[config.mk]
export PLATFORM = ihp-sg13g2
export DESIGN_NAME = word_demux_1to2
export DESIGN_NICKNAME = d
export VERILOG_FILES = /design/src/rtl/word_demux_1to2_pkg.sv /design/src/rtl/word_demux_1to2_demux_slot.sv /design/src/rtl/word_demux_1to2.sv
export SDC_FILE = /design/constraint.sdc
export NUM_CORES = 1
export LEC_CHECK = 0
export ABC_CLOCK_PERIOD_IN_PS = 960
export BUFFER_PORTS_ARGS = -buffer_cell sg13g2_buf_2
export CORE_ASPECT_RATIO = 0.8
export CORE_MARGIN = 22
export CORE_UTILIZATION = 48
export CTS_BUF_LIST = sg13g2_buf_2
export CTS_CLUSTER_SIZE = 6
export DETAILED_ROUTE_END_ITERATION = 7
export PLACE_DENSITY = 0.77
export SYNTH_ARGS = -nofsm -noshare
export SYNTH_HDL_FRONTEND = slang
export SYNTH_SLANG_ARGS = --single-unit
[constraint.sdc]
create_clock -name Clk -period 0.96 [get_ports Clk]
set_input_delay 0.192 -clock Clk [delete_from_list [all_inputs] [get_ports Clk]]
set_output_delay 0.192 -clock Clk [all_outputs]
set_load 0.01 [all_outputs]
[src/rtl/word_demux_1to2_pkg.sv]
// Shared constants and encodings for the registered 1-to-2 word demultiplexer.
package word_demux_1to2_pkg;

  localparam int unsigned WIDTH_DEF     = 32;
  localparam int unsigned CNT_WIDTH_DEF = 16;

  typedef enum logic {
    EMPTY = 1'b0,
    FULL  = 1'b1
  } slot_state_e;

  localparam logic SEL_A = 1'b0;
  localparam logic SEL_B = 1'b1;

endpackage

[src/rtl/word_demux_1to2_demux_slot.sv]
// One output slot: single-entry holding register, EMPTY/FULL state and delivered-word counter.
module demux_slot
  import word_demux_1to2_pkg::*;
#(
  parameter int unsigned Width    = WIDTH_DEF,
  parameter int unsigned CntWidth = CNT_WIDTH_DEF
) (
  input  logic                clk_i,
  input  logic                rst_i,
  input  logic                load_i,
  input  logic [Width-1:0]    load_data_i,
  input  logic                ready_i,
  output logic                free_o,
  output logic                valid_o,
  output logic [Width-1:0]    data_o,
  output logic [CntWidth-1:0] count_o
);

  slot_state_e         state_q;
  logic [Width-1:0]    data_q;
  logic [CntWidth-1:0] count_q;
  logic                drain;

  assign drain   = (state_q == FULL) && ready_i;
  assign free_o  = (state_q == EMPTY) || ready_i;
  assign valid_o = (state_q == FULL);
  assign data_o  = data_q;
  assign count_o = count_q;

  always_ff @(posedge clk_i) begin
    if (rst_i) begin
      state_q <= EMPTY;
      data_q  <= '0;
      count_q <= '0;
    end else begin
      // A load wins over a drain so a back-to-back stream keeps the slot FULL.
      if (load_i) begin
        state_q <= FULL;
        data_q  <= load_data_i;
      end else if (drain) begin
        state_q <= EMPTY;
      end
      if (drain) begin
        count_q <= count_q + CntWidth'(1);
      end
    end
  end

endmodule

[src/rtl/word_demux_1to2.sv]
// Registered 1-to-2 word demultiplexer: steers each input word to slot A or B by in_sel.
module word_demux_1to2
  import word_demux_1to2_pkg::*;
#(
  parameter int unsigned WIDTH     = WIDTH_DEF,
  parameter int unsigned CNT_WIDTH = CNT_WIDTH_DEF
) (
  input  logic                 Clk,
  input  logic                 Reset,
  input  logic                 in_valid,
  output logic                 in_ready,
  input  logic [WIDTH-1:0]     in_data,
  input  logic                 in_sel,
  output logic                 out_a_valid,
  input  logic                 out_a_ready,
  output logic [WIDTH-1:0]     out_a_data,
  output logic                 out_b_valid,
  input  logic                 out_b_ready,
  output logic [WIDTH-1:0]     out_b_data,
  output logic [CNT_WIDTH-1:0] a_count,
  output logic [CNT_WIDTH-1:0] b_count
);

  logic free_a;
  logic free_b;
  logic accept;
  logic load_a;
  logic load_b;

  // in_ready depends only on select, slot state and consumer ready, never on in_valid/in_data.
  always_comb begin
    in_ready = 1'b0;
    if (!Reset) begin
      in_ready = (in_sel == SEL_B) ? free_b : free_a;
    end
  end

  assign accept = in_valid && in_ready;
  assign load_a = accept && (in_sel == SEL_A);
  assign load_b = accept && (in_sel == SEL_B);

  demux_slot #(
    .Width    (WIDTH),
    .CntWidth (CNT_WIDTH)
  ) u_slot_a (
    .clk_i       (Clk),
    .rst_i       (Reset),
    .load_i      (load_a),
    .load_data_i (in_data),
    .ready_i     (out_a_ready),
    .free_o      (free_a),
    .valid_o     (out_a_valid),
    .data_o      (out_a_data),
    .count_o     (a_count)
  );

  demux_slot #(
    .Width    (WIDTH),
    .CntWidth (CNT_WIDTH)
  ) u_slot_b (
    .clk_i       (Clk),
    .rst_i       (Reset),
    .load_i      (load_b),
    .load_data_i (in_data),
    .ready_i     (out_b_ready),
    .free_o      (free_b),
    .valid_o     (out_b_valid),
    .data_o      (out_b_data),
    .count_o     (b_count)
  );

endmodule
After elaboration in Yosys (flattened, before gate mapping)
Cells that the tools add are included.
{ "classes": {"addsub": 2, "bitwise_logic": 3, "reduce_logical": 9, "n_mux": 6} }
{ "ops": {"columns": ["cell", "n"], "rows": [
  ["16-bit by 1-bit adder with 16-bit output (second input constant)", 2],
  ["1-bit two-way mux", 6],
  ["1-bit logical AND", 5],
  ["2-bit nonzero test", 2],
  ["1-bit inverter", 3],
  ["1-bit logical OR", 2]
]} }
{ "totals": {"wordCells": 26, "inputBits": 38, "out_inout_bits": 99, "regBits": 98} }

Longest topological paths before layout
Gate-level depths: netlist (run 1).
{ "logic_depth": {"ltp_word": 7, "ltp_mapped": 7, "mapped_depth_nobuf": 4} }

Modules after synthesis
A second synthesis (run 1) with hierarchy kept.
{ "unflattened": {"cells_unflattened": 462, "area_unflattened_um2": 8048.7} }
{ "by_module_without_submodules": {"columns": ["module", "area_each_um2", "cells_each", "n_inst", "seq_area_each_um2"], "rows": [
  ["demux_slot", 3989.9, 228, 2, 2400.5],
  ["word_demux_1to2", 68.9, 6, 1, 0.0]
]} }

Least setup slack after synthesis (run 1)
No wires, ideal clock.
{ "synth_path": {"path_type": "register to register", "from": "register u_slot_a.count_q[6] (netlist: u_slot_a.count_o[6])", "to": "register u_slot_a.count_q[15] (netlist: u_slot_a.count_o[15])", "setup_time_ps": 118, "setup_slack_ps": -66, "stages_incl_launch_ff": 5, "arrival_time_ps": 908, "n_path_buf": 0, "synth_period_minus_slack_ps": 1026, "required_ps": 842, "path_cell_list": "dfrbpq_1 nand4_1 nor4_1 nand2_1 mux2_1"} }
{ "synth_via": {"elab_chain_len": 1} }
{ "synth_lines": {"columns": ["item", "line", "text"], "rows": [
  ["from (decl)", "word_demux_1to2_demux_slot.sv:21", "logic [CntWidth-1:0] count_q;"],
  ["from (signal assigned)", "word_demux_1to2_demux_slot.sv:44", "count_q <= count_q + CntWidth'(1);"],
  ["16-bit by 1-bit adder with 16-bit output", "word_demux_1to2_demux_slot.sv:44", null]
]} }
No other way between the ends.
A chain may end at the register's enable or synchronous reset.

Worst setup path after layout (run 1)
{ "layout_path": {"from": "register u_slot_a.state_q (netlist: u_slot_a.valid_o)", "to": "output in_ready"} }
{ "layout_via": {"elab_chain_len": 4} }
{ "layout_lines": {"columns": ["item", "line", "text"], "rows": [
  ["from (decl)", "word_demux_1to2_demux_slot.sv:19", "slot_state_e state_q;"],
  ["from (signal assigned)", "word_demux_1to2_demux_slot.sv:32", "state_q <= EMPTY;"],
  ["from (signal assigned)", "word_demux_1to2_demux_slot.sv:38", "state_q <= FULL;"],
  ["from (signal assigned)", "word_demux_1to2_demux_slot.sv:41", "state_q <= EMPTY;"],
  ["1-bit inverter", "word_demux_1to2_demux_slot.sv:25", "assign free_o = (state_q == EMPTY) || ready_i;"],
  ["1-bit logical OR", "word_demux_1to2_demux_slot.sv:25", null],
  ["1-bit two-way mux", "word_demux_1to2.sv:34", "in_ready = (in_sel == SEL_B) ? free_b : free_a;"],
  ["1-bit two-way mux", "word_demux_1to2.sv:33", "if (!Reset) begin"],
  ["to (decl)", "word_demux_1to2.sv:11", "output logic in_ready,"]
]} }
No other way between the ends.

==> metrics.md, run 1 <==
| Metric | Value |
|---|---|
| Commonest cells after routing, fill and taps aside | `146 x buf_2, 127 x nand2_1, 98 x tiehi, 72 x dfrbpq_1, 68 x buf_1` |
| Final number of max-transition violations | `0` |
| Lkg Pwr | `0.339 µW` |
| Commonest non-fill, non-tap cell in the layout | `buf_2` |
| Outcome | `finished, violations left` |
| Final Instance Area | `around 13,000 µm²` |
| Number of detailed-route iterations in the first pass | `4` |
| H-tree levels | `4` |
| Top cell type by total area after synthesis | `dfrbpq_1` |
| Worst Setup Start Kind | `register` |
| Max-Slew Margin vs Limit | `approximately nine tenths` |
| Clock root cell | `buf_2` |
| Sequential group share of total power | `approximately three quarters` |
| Post-synthesis to final-layout area growth | `58.2%` |
| Simple-Gate Fraction of Synth Area | `a little under a quarter` |
| Period Utilization, post-route | `123%` |
| Hold Vio Cnt, Final | `0` |
| Number of well-tap cells placed | `0` |
| Post-Synthesis Cell Area | `between 8000 and 9000 µm²` |
| Max Root-Sink Buffers | `2` |
| Largest cells by area after synthesis | `dfrbpq_1 60%, nand2_1 12%, a21oi_1 8.7%` |
| Horizontal die dimension | `between 150 and 200 µm` |
| Number of diodes | `0` |
| Cells after synthesis | `roughly 460` |
| Number of clock sinks | `a little under 100` |
| Number of max-fanout violations in the final report | `1` |
| Area used by sequential logic in the layout | `around 4800 µm²` |
| Synthesized-area fraction occupied by xor and xnor cells | `under 10%` |
| Synthesized-area fraction occupied by ao, oa, aoi and oai cells | `9.86%` |
| Layout Nets | `roughly 880` |
| Number of top-level design ports | `137` |
| Core occupancy in the finished layout | `about 78%` |
| Final critical path time including I/O delays and setup | `1.18 ns` |
| Y dimension of the die | `between 150 and 200 µm` |
| Data arrival time at the worst-slack endpoint | `approximately 1 ns` |
| Number of global-route vias before repair | `about 4,200` |
| Number of buffers created by CTS | `17` |
| Total power | `7500 µW` |
| Wire length of the first global-routing pass | `around 29,000 µm` |
| Port Buffers | `about 140` |
| DRC marker count from the first detailed-route iteration | `around 240` |
| Area share of the largest cell type after synthesis | `about 60%` |
| Initial standard-cell utilization of the core | `between 40% and 50%` |
| Yosys reg bits | `a little under 100` |
| Number of maximum-capacitance violations | `0` |
| Final RePlAce weighted congestion | `approximately 0.56` |
| Internal portion of total power | `6270 µW` |
| Actual transition at the worst max-transition pin | `just over 0.2 ns` |
| Final clock skew | `0.0168 ns` |
| Via count | `roughly 4,400` |
| Total global routing track utilization | `under 10%` |
| Classification of the worst-slack hold path | `in2reg` |
| Worst-path fanout max | `2` |
| Kind of capture point of the worst setup path | `output port` |
| Combinational share of power | `slightly below 8%` |
| Critical path start-end classification | `reg2out` |
| Worst voltage drop across the vdd grid | `between 0.015 and 0.02 V` |
| Combinational family with the most area after synthesis | `simple AND/OR/NAND/NOR gates` |
| Portion of netlist area occupied by mux cells | `0.907%` |
| Total area of multi-input combinational cells | `3090 µm²` |
| Average wire per cell in the routed design | `between 20 and 25 µm` |
| Average cell area after synthesis | `about 17 µm²` |
| Post-synthesis sequential area ratio | `60.0%` |
| Switching Share | `between 10% and 20%` |
| Share of post-route cells with drive strength above 1 | `between 30% and 40%` |
| Die outline area | `approximately 30,000 µm²` |
| RSZ-0062 raised after global routing | `true` |
| Total cell area at the placement stage | `10,600 µm²` |
| Worst endpoint required time | `~0.77 ns` |
| Skew-Pair Late Insertion Delay | `~0.35 ns` |
| Number of vias per cell after detailed routing | `5.16` |
| Largest net degree at the start of global routing | `17` |
| Max Clock Freq | `~850 MHz` |
| Stage delay of the slowest cell on the critical path | `roughly 0.21 ns` |
| Cell Rows | `30` |
| Antenna violations before repair | `0` |
| Post-CTS clock slew at the launch and capture registers of the worst setup and hold paths | `0.08 ns` |
| Cell breakdown of the critical path | `nor2b_2 -> buf_1 -> nor2_2 -> a21oi_2 -> nor2_2 -> buf_2` |
| Final setup violation count | `62` |
| PD cells | `592 nW/µm²` |
| Core region area | `about 16,000 µm²` |
| DRC violation count after routing | `0` |
| Number of library cell types mapped by synthesis | `26` |
| Top cell by count, worst path | `nor2_2` |
| Fillcell total | `about 670` |
| Slowest stage cell, crit path | `dfrbpq_2` |
| Synthesis Warnings | `1` |
| CTS tree | `done` |
| Detailed Place HPWL | `14,900 µm` |
| Total Routed Length | `just over 20,000 µm` |
| Global-route congestion overflow total | `0` |
| Net load switching power | `between 1000 and 1500 µW` |
| Failing checks | `fanout limit, setup timing` |
| Setup slack of the critical path after layout | `-0.218 ns` |
| Post-route ant nets | `0` |
| Clock power share | `17.5%` |
synth_stat cells:
library cell,count
or3_2,1
mux2_1,4
xnor2_1,8
and3_1,1
and2_1,4
a21oi_1,77
or2_1,1
nor4_1,2
buf_1,22
xor2_1,10
nand3_1,12
o21ai_1,10
buf_2,8
nand4_1,12
nor2_1,25
nand2b_1,2
nor4_2,2
tiehi,1
and4_1,4
nand3b_1,3
nor2b_1,6
dfrbpq_1,98
or2_2,2
inv_1,4
or3_1,6
nand2_1,137
flip-flops by register name (all words and copies together) (netlist names):
| name | cells |
|---|---|
| u_slot_a.count_o | 16 |
| u_slot_a.data_o | 32 |
| u_slot_a.valid_o | 1 |
| u_slot_b.count_o | 16 |
| u_slot_b.data_o | 32 |
| u_slot_b.valid_o | 1 |
per-layer routing:
layer	wire (µm)	part of all wire [%]	vias up	global-route usage (%)
Metal1	-	-	2296	-
Metal2	12200	59	2013	23.1
Metal3	7810	38	115	12.2
Metal4	691	3.3	0	0.0890
Metal5	0	0	-	0
layout make-up:
type	count	share of cell area, %
Sequential cell	98	38.3
Clock inverter	14	0.602
Timing Repair Buffer	297	29.6
Clock buffer	18	1.29
Inverter	4	0.172
Tie cell	98	5.61
Multi-Input combinational cell	329	24.4
worst max-delay path: cells and delay by family, from the launching register on:
| kind | cells | cell delay, ns |
|---|---|---|
| compound gates | 1 | 0.07 |
| buf+inv | 2 | 0.17 |
| flops | 1 | 0.21 |
| simple gates | 3 | 0.20 |
power by group through the flow:
stage	Clock, µW	Sequential, µW	Combinational [µW]
after global routing	1480	5590	633
after CTS	1350	5590	500
after global placement	0	5720	423
final	1320	5600	583
after floorplan	0	5740	170
after detailed placement	0	5730	434
worst paths after layout:
kind	start	end	slack [ns]	depth (start not counted)
hold reg to reg	u_slot_b.data_o[13]$_SDFFE_PP0P_	u_slot_b.data_o[13]$_SDFFE_PP0P_	0.31	2
setup reg to reg	u_slot_b.valid_o$_SDFFE_PP0P_	u_slot_b.count_o[5]$_SDFFE_PP0P_	-0.21	7
setup / recovery	u_slot_a.valid_o$_SDFFE_PP0P_	in_ready	-0.22	6
hold / removal	in_data[28]	u_slot_b.data_o[28]$_SDFFE_PP0P_	0.04	3
metrics by stage:
step	hold slack, ns	cells	worst slack, ns	TNS (ns)
2_1_floorplan	0.298	559	-0.0173	-0.0248
3_3_place_gp	0.284	755	-0.0872	-4.19
3_5_place_dp	0.292	755	-0.135	-6.18
4_1_cts	0.000523	820	-0.248	-3.75
5_1_grt	0.00268	858	-0.308	-9.21
6_report	0.0391	858	-0.218	-4.37
kinds of logic (layout without fill, tap and decap cells):
logic type	after synthesis	in the layout
AO/OA/AOI/OAI	87	87
XOR/XNOR	18	18
other	1	98
flip-flops	98	98
multiplexers	4	4
AND/OR/NAND/NOR	220	220
buffers and inverters	34	333
repair_timing:
action,4_1_cts,5_1_grt
setup endpoints to repair,72,112
setup buffers,16,26
pin swaps,19,13
cloned,0,0
endpoints found under the hold margin,25,26
hold buffers,18,13
gates resized for setup,55,75
Note: power is estimated with default switching activity, not from simulation.
==> run 2, diff against run 1 <==
Settings changed: CORE_MARGIN 22 to not set, PLACE_DENSITY 0.77 to 0.8.
==> metrics.md, run 2 (synthesis gave the netlist of run 1 again) <==
| Metric | Value |
|---|---|
| Top routing layer in use | `Metal4` |
| Die outline area | `27,000 µm² (-10%)` |
| Kind of capture point of the worst setup path | `output port` |
| Cell count after placement | `754 (-0.13%)` |
| Number of diodes | `0 (unchanged)` |
| Worst reg2reg endpoint | `u_slot_b.count_o[6]$_SDFFE_PP0P_` |
| Hold Vio Cnt, Final | `0 (unchanged)` |
| H-tree levels | `4 (unchanged)` |
| Dpl ws | `-0.146 ns (-0.0115 ns)` |
| Final critical path time including I/O delays and setup | `1.19 ns (+0.0132 ns)` |
| Worst endpoint required time | `0.77 ns (about the same)` |
| Setup slack of the critical path after layout | `-0.231 ns (-0.0132 ns)` |
| Number of global-route vias before repair | `4,243 (+0.12%)` |
| Number of vias per cell after detailed routing | `5.30 (+2.9%)` |
| Outcome | `finished, violations left` |
| Y dimension of the die | `151 µm (-5.6%)` |
| Total power | `7710 µW (+2.8%)` |
| DRC marker count from the first detailed-route iteration | `344 (+46%)` |
| Stage delay of the slowest cell on the critical path | `0.21 ns (about the same)` |
| Data arrival time at the worst-slack endpoint | `1.00 ns (about the same)` |
| Number of top-level design ports | `137 (unchanged)` |
| Source of the worst register-to-register timing path | `u_slot_b.valid_o$_SDFFE_PP0P_` |
| Max Root-Sink Buffers | `2 (unchanged)` |
| Total Routed Length | `22,300 µm (+7.9%)` |
| Number of cells traversed by the worst hold path | `4 (+1)` |
| Worst-case register-to-register setup slack | `-0.18 ns (+0.03 ns)` |
| Total global routing track utilization | `9.22% (+0.71 points)` |
| Clock root cell | `buf_2` |
| Post-synthesis to final-layout area growth | `73.0%` |
| Average wire per cell in the routed design | `25.6 µm (+6.2%)` |
| Wire length of the first global-routing pass | `28,300 µm (-2.4%)` |
| Final number of max-transition violations | `0 (unchanged)` |
| Largest delay share family, worst path | `flip-flops` |
| Actual transition at the worst max-transition pin | `0.243 ns (+0.0409 ns)` |
| Initial standard-cell utilization of the core | `49.0% (unchanged)` |
| Lkg Pwr | `0.303 µW (-11%)` |
| Setup crit start | `u_slot_a.valid_o$_SDFFE_PP0P_` |
| Post-route ant nets | `0 (unchanged)` |
| Detailed Place HPWL | `14,600 µm (-2.4%)` |
| Slowest stage cell, crit path | `dfrbpq_2` |
| Classification of the worst-slack hold path | `in2reg` |
| Skew-Pair Late Insertion Delay | `0.35 ns (about the same)` |
| Wire length the detailed router placed on Metal2 | `13,000 µm (+7.0%)` |
| Worst voltage drop across the vdd grid | `0.0160 V (+2.0%)` |
| Commonest cells after routing, fill and taps aside | `148 x buf_2, 98 x tiehi, 93 x nand2_2, 68 x buf_1, 66 x dfrbpq_1` |
| CTS tree | `done` |
| Worst Reg2Reg Path Length in Cells | `7 (unchanged)` |
| Number of well-tap cells placed | `0 (unchanged)` |
| Top cell by count, worst path | `nor2_1` |
| PD cells | `556 nW/µm² (-6.0%)` |
| Number of max-fanout violations in the final report | `1 (unchanged)` |
| Number of buffers created by CTS | `17 (unchanged)` |
| Max Clock Freq | `840 MHz (-1.1%)` |
| RSZ-0062 raised after global routing | `true` |
| Final RePlAce weighted congestion | `0.546 (-2.5%)` |
| Share of post-route cells with drive strength above 1 | `48.7% (+16 points)` |
| Layout Nets | `897 (+1.6%)` |
| Final clock skew | `0.0175 ns (+0.000703 ns)` |
| Endpoint of the worst hold path | `u_slot_b.count_o[1]$_SDFFE_PP0P_` |
| Period Utilization, post-route | `124% (+1.4 points)` |
| Number of buffers and inverters on the critical path | `2 (unchanged)` |
| Port Buffers | `136 (unchanged)` |
| Worst hold slack across all endpoints | `0.131 ns (+0.0916 ns)` |
| Hold path startpoint | `out_b_ready` |
| Final setup violation count | `94 (+52%)` |
| Post-CTS clock slew at the launch and capture registers of the worst setup and hold paths | `0.10 ns (+0.02 ns)` |
| Number of clock sinks | `98 (unchanged)` |
| Metal4 routed WL | `1110 µm (+60%)` |
| Commonest non-fill, non-tap cell in the layout | `buf_2` |
| Final setup TNS | `-7.92 ns (-3.55 ns)` |
| DRC violation count after routing | `0 (unchanged)` |
| Global-route congestion overflow total | `0 (unchanged)` |
| Number of detailed-route iterations in the first pass | `5 (+1)` |
| Via count | `4,625 (+4.5%)` |
| Max-Slew Margin vs Limit | `90.3% (-1.6 points)` |
| Number of maximum-capacitance violations | `0 (unchanged)` |
| Failing checks | `fanout limit, setup timing` |
| Horizontal die dimension | `179 µm (-4.8%)` |
| WL Metal3 | `8190 µm (+4.8%)` |
| Cell breakdown of the critical path | `nor2b_2 -> buf_1 -> nor2_1 -> a21oi_1 -> nor2_1 -> buf_2` |
| Largest net degree at the start of global routing | `17 (unchanged)` |
| Cell Rows | `30 (unchanged)` |
| Worst Setup Start Kind | `register` |
| Antenna violations before repair | `0 (unchanged)` |
| Worst-path fanout max | `2 (unchanged)` |
| Final Instance Count excl. Fillers | `872 (+1.6%)` |
| Critical path start-end classification | `reg2out` |
| Core region area | `16,300 µm² (unchanged)` |
## run 2: cell count changes in the layout (fill, tap and decap cells not counted), sizes merged
cell         change
dlygate4sd3      +1
buf             +13
## run 2: what timing repair did
action | CTS | global route
endpoints found under the hold margin | 6 | 56
pin swaps | 16 | 81
endpoints found under the setup margin | 79 | 122
hold buffers | 4 | 28
resized for setup | 55 | 251
setup buffers | 20 | 35
## run 2: power breakdown
| group | switching, µW | internal, µW |
|---|---|---|
| logic | 365 | 375 |
| clock network | 953 | 411 |
| registers | 38.8 | 5560 |
## run 2: area by class of cell
| cell class | instances | area [µm²] |
|---|---|---|
| tie | 98 | 711 |
| multi-input combinational | 329 | 3640 |
| clock inverter | 14 | 76.2 |
| timing repair buffer | 311 | 4380 |
| inverter | 4 | 21.8 |
| sequential | 98 | 4860 |
| fill | 541 | 2480 |
| clock buffer | 18 | 163 |
## run 2: per-stage QoR
stage / area (µm²) / utilization, %
2_1_floorplan: 8750 / -
3_3_place_gp: 10700 / 65.2
3_5_place_dp: 10700 / 65.3
4_1_cts: 11300 / 69.3
5_1_grt: 13900 / 84.8
6_report: 13900 / 84.8
## run 2: how the worst max path moves through the flow
| stage | slack (ns) | to | cells past startpoint |
|---|---|---|---|
| floorplan | -0.02 | u_slot_a.count_o[11]$_SDFFE_PP0P_ | 4 |
| global placement | -0.09 | u_slot_a.data_o[13]$_SDFFE_PP0P_ | 7 |
| detailed placement | -0.15 | u_slot_a.data_o[2]$_SDFFE_PP0P_ | 6 |
| CTS | -0.25 | in_ready | 6 |
| global route | -0.33 | in_ready | 6 |
| finish | -0.23 | in_ready | 6 |
## run 2: worst register-to-register path, stage by stage (launching register included)
cell      delay, ns
dfrbpq_2       0.21
buf_1          0.10
and4_2         0.21
buf_1          0.09
buf_2          0.08
nand4_1        0.13
xor2_1         0.15
nor2_2         0.07
## run 2: routing by layer
| metal | up-vias | GRT usage, % |
|---|---|---|
| Metal3 | 160 | 13.5 |
| Metal2 | 2145 | 24.5 |
| Metal1 | 2320 | - |
| Metal4 | 0 | 0.102 |
| Metal5 | - | 0 |
==> run 3, diff against run 2 <==
Settings changed: CORE_UTILIZATION 48 to 30, PLACE_DENSITY 0.8 to 0.54, SLEW_MARGIN set to 0.
==> metrics.md, run 3 (synthesis gave the netlist of run 1 again) <==
| Metric | Value |
|---|---|
| Outcome | `finished, violations left` |
| Failing checks | `fanout limit, setup timing` |
| Final RePlAce weighted congestion | `0.545 (-0.20%)` |
| Max Root-Sink Buffers | `2 (unchanged)` |
| Critical path start-end classification | `reg2out` |
| Number of well-tap cells placed | `0 (unchanged)` |
| Worst hold slack across all endpoints | `0.156 ns (+0.0255 ns)` |
| Slowest stage cell, crit path | `dfrbpq_2` |
| Number of detailed-route iterations in the first pass | `4 (-1)` |
| Max-Slew Margin vs Limit | `91.1% (+0.79 points)` |
| Post-CTS clock slew at the launch and capture registers of the worst setup and hold paths | `0.09 ns (about the same)` |
| Final Instance Count excl. Fillers | `875 (+0.34%)` |
| Max Clock Freq | `840 MHz (about the same)` |
| Worst-path fanout max | `2 (unchanged)` |
| DRC marker count from the first detailed-route iteration | `252 (-27%)` |
| Final setup TNS | `-6.84 ns (+1.08 ns)` |
| Fillcell total | `1,530 (+180%)` |
| Final setup violation count | `60 (-36%)` |
| Worst Setup Start Kind | `register` |
| Layout Nets | `900 (+0.33%)` |
| Skew-Pair Late Insertion Delay | `0.36 ns (about the same)` |
| Kind of capture point of the worst setup path | `output port` |
| Number of diodes | `0 (unchanged)` |
| Largest net degree at the start of global routing | `17 (unchanged)` |
| Via count | `4,256 (-8.0%)` |
| Initial standard-cell utilization of the core | `30.6% (-18 points)` |
| Wire length of the first global-routing pass | `31,000 µm (+9.2%)` |
| RSZ-0062 raised after global routing | `true` |
| Worst voltage drop across the vdd grid | `0.0106 V (-34%)` |
| Setup slack of the critical path after layout | `-0.231 ns (-0.000112 ns)` |
| Top cell by count, worst path | `nor2_2` |
| Period Utilization, post-route | `124% (about the same)` |
| Port Buffers | `136 (unchanged)` |
| Cell count after placement | `768 (+1.9%)` |
| Final number of max-transition violations | `0 (unchanged)` |
| Clock root cell | `buf_2` |
| Y dimension of the die | `181 µm (+20%)` |
| Final critical path time including I/O delays and setup | `1.19 ns (+0.000112 ns)` |
| Post-route ant nets | `0 (unchanged)` |
| Number of max-fanout violations in the final report | `1 (unchanged)` |
| Global-route congestion overflow total | `0 (unchanged)` |
| Antenna violations before repair | `0 (unchanged)` |
| Die outline area | `39,400 µm² (+46%)` |
| Total power | `7610 µW (-1.2%)` |
| Average wire per cell in the routed design | `23.6 µm (-8.0%)` |
| Number of buffers created by CTS | `17 (unchanged)` |
| Total global routing track utilization | `6.87% (-2.4 points)` |
| Total area of multi-input combinational cells | `3280 µm² (-9.8%)` |
| Largest delay share family, worst path | `flip-flops` |
| Number of clock sinks | `98 (unchanged)` |
| Total cell area at the placement stage | `10,800 µm² (+1.7%)` |
| Actual transition at the worst max-transition pin | `0.224 ns (-0.0198 ns)` |
| Hold path startpoint | `Reset` |
| Worst endpoint required time | `0.77 ns (about the same)` |
| Total Routed Length | `20,600 µm (-7.7%)` |
| Commonest cells after routing, fill and taps aside | `140 x buf_2, 105 x nand2_1, 98 x tiehi, 76 x buf_1, 75 x buf_8` |
| Number of buffers and inverters on the critical path | `2 (unchanged)` |
| Number of vias per cell after detailed routing | `4.86 (-8.3%)` |
| Horizontal die dimension | `218 µm (+21%)` |
| Area used by sequential logic in the layout | `4890 µm² (+0.63%)` |
| Hold Vio Cnt, Final | `0 (unchanged)` |
| Detailed Place HPWL | `15,400 µm (+5.8%)` |
| Cell Rows | `38 (+27%)` |
| Stage delay of the slowest cell on the critical path | `0.22 ns (about the same)` |
| PD cells | `571 nW/µm² (+2.7%)` |
| Lkg Pwr | `0.899 µW (+200%)` |
| Cell breakdown of the critical path | `buf_8 -> nor2b_2 -> nor2_2 -> a21oi_2 -> nor2_2 -> buf_2` |
| Final Instance Area | `13,300 µm² (-3.8%)` |
| Commonest non-fill, non-tap cell in the layout | `buf_2` |
| Number of top-level design ports | `137 (unchanged)` |
| CTS tree | `done` |
| DRC violation count after routing | `0 (unchanged)` |
| Data arrival time at the worst-slack endpoint | `1.00 ns (about the same)` |
| Number of maximum-capacitance violations | `0 (unchanged)` |
| Share of post-route cells with drive strength above 1 | `40.2% (-8.5 points)` |
| Source of the worst register-to-register timing path | `u_slot_a.valid_o$_SDFFE_PP0P_` |
| Post-synthesis to final-layout area growth | `66.4%` |
| H-tree levels | `4 (unchanged)` |
| Core region area | `26,100 µm² (+60%)` |
| Final clock skew | `0.0128 ns (-0.00466 ns)` |
| Number of global-route vias before repair | `4,547 (+7.2%)` |
| Setup crit start | `u_slot_a.valid_o$_SDFFE_PP0P_` |
| Classification of the worst-slack hold path | `in2reg` |
## run 3: cell count changes in the layout (fill, tap and decap cells not counted), sizes merged
cell / delta
buf: +2
dlygate4sd3: +1
## run 3: worst reg2reg max path: cells and delay by family (launching register included)
kind / cells / stage delay [ns]
mux: 1 / 0.15
simple gates: 3 / 0.40
flops: 1 / 0.22
buf+inv: 3 / 0.28
## run 3: metrics by stage
stage / setup slack [ns] / util [%]
6_report: -0.231 / 51.0
3_3_place_gp: -0.120 / 41.5
4_1_cts: -0.295 / 48.0
2_1_floorplan: -0.0173 / -
5_1_grt: -0.362 / 51.0
3_5_place_dp: -0.137 / 41.5
## run 3: timing repair
item | CTS | global route
gates resized for setup | 125 | 84
endpoints found under the setup margin | 80 | 144
pin swaps | 49 | 39
endpoints found under the hold margin | 63 | 1
hold buffers | 32 | 1
setup buffers | 16 | 28
## run 3: layout make-up
type | instances | area share, %
clock inverter | 14 | 0.572
sequential | 98 | 36.7
multi-input combinational | 329 | 24.7
inverter | 4 | 0.163
tie | 98 | 5.34
clock buffer | 18 | 1.23
timing repair buffer | 314 | 31.3
## run 3: final timing paths
check | cells after the start | slack, ns | to
setup / recovery | 6 | -0.23 | in_ready
hold / removal | 3 | 0.16 | u_slot_b.data_o[2]$_SDFFE_PP0P_
setup reg to reg | 7 | -0.21 | u_slot_a.count_o[11]$_SDFFE_PP0P_
hold reg to reg | 2 | 0.31 | u_slot_a.data_o[20]$_SDFFE_PP0P_
## run 3: where the power goes
| part | total (µW) | switching (µW) | internal (µW) |
|---|---|---|---|
| Sequential | 5610 | 32.9 | 5570 |
| Combinational | 648 | 315 | 332 |
| Clock | 1360 | 946 | 411 |
| Total | 7610 | 1290 | 6320 |
## run 3: layer usage
layer	vias to the layer above	track usage [%]	routed length [µm]
Metal5	-	0	0
Metal4	0	0.0112	304
Metal3	40	11.3	9130
Metal2	1887	16.8	11200
Metal1	2329	-	-
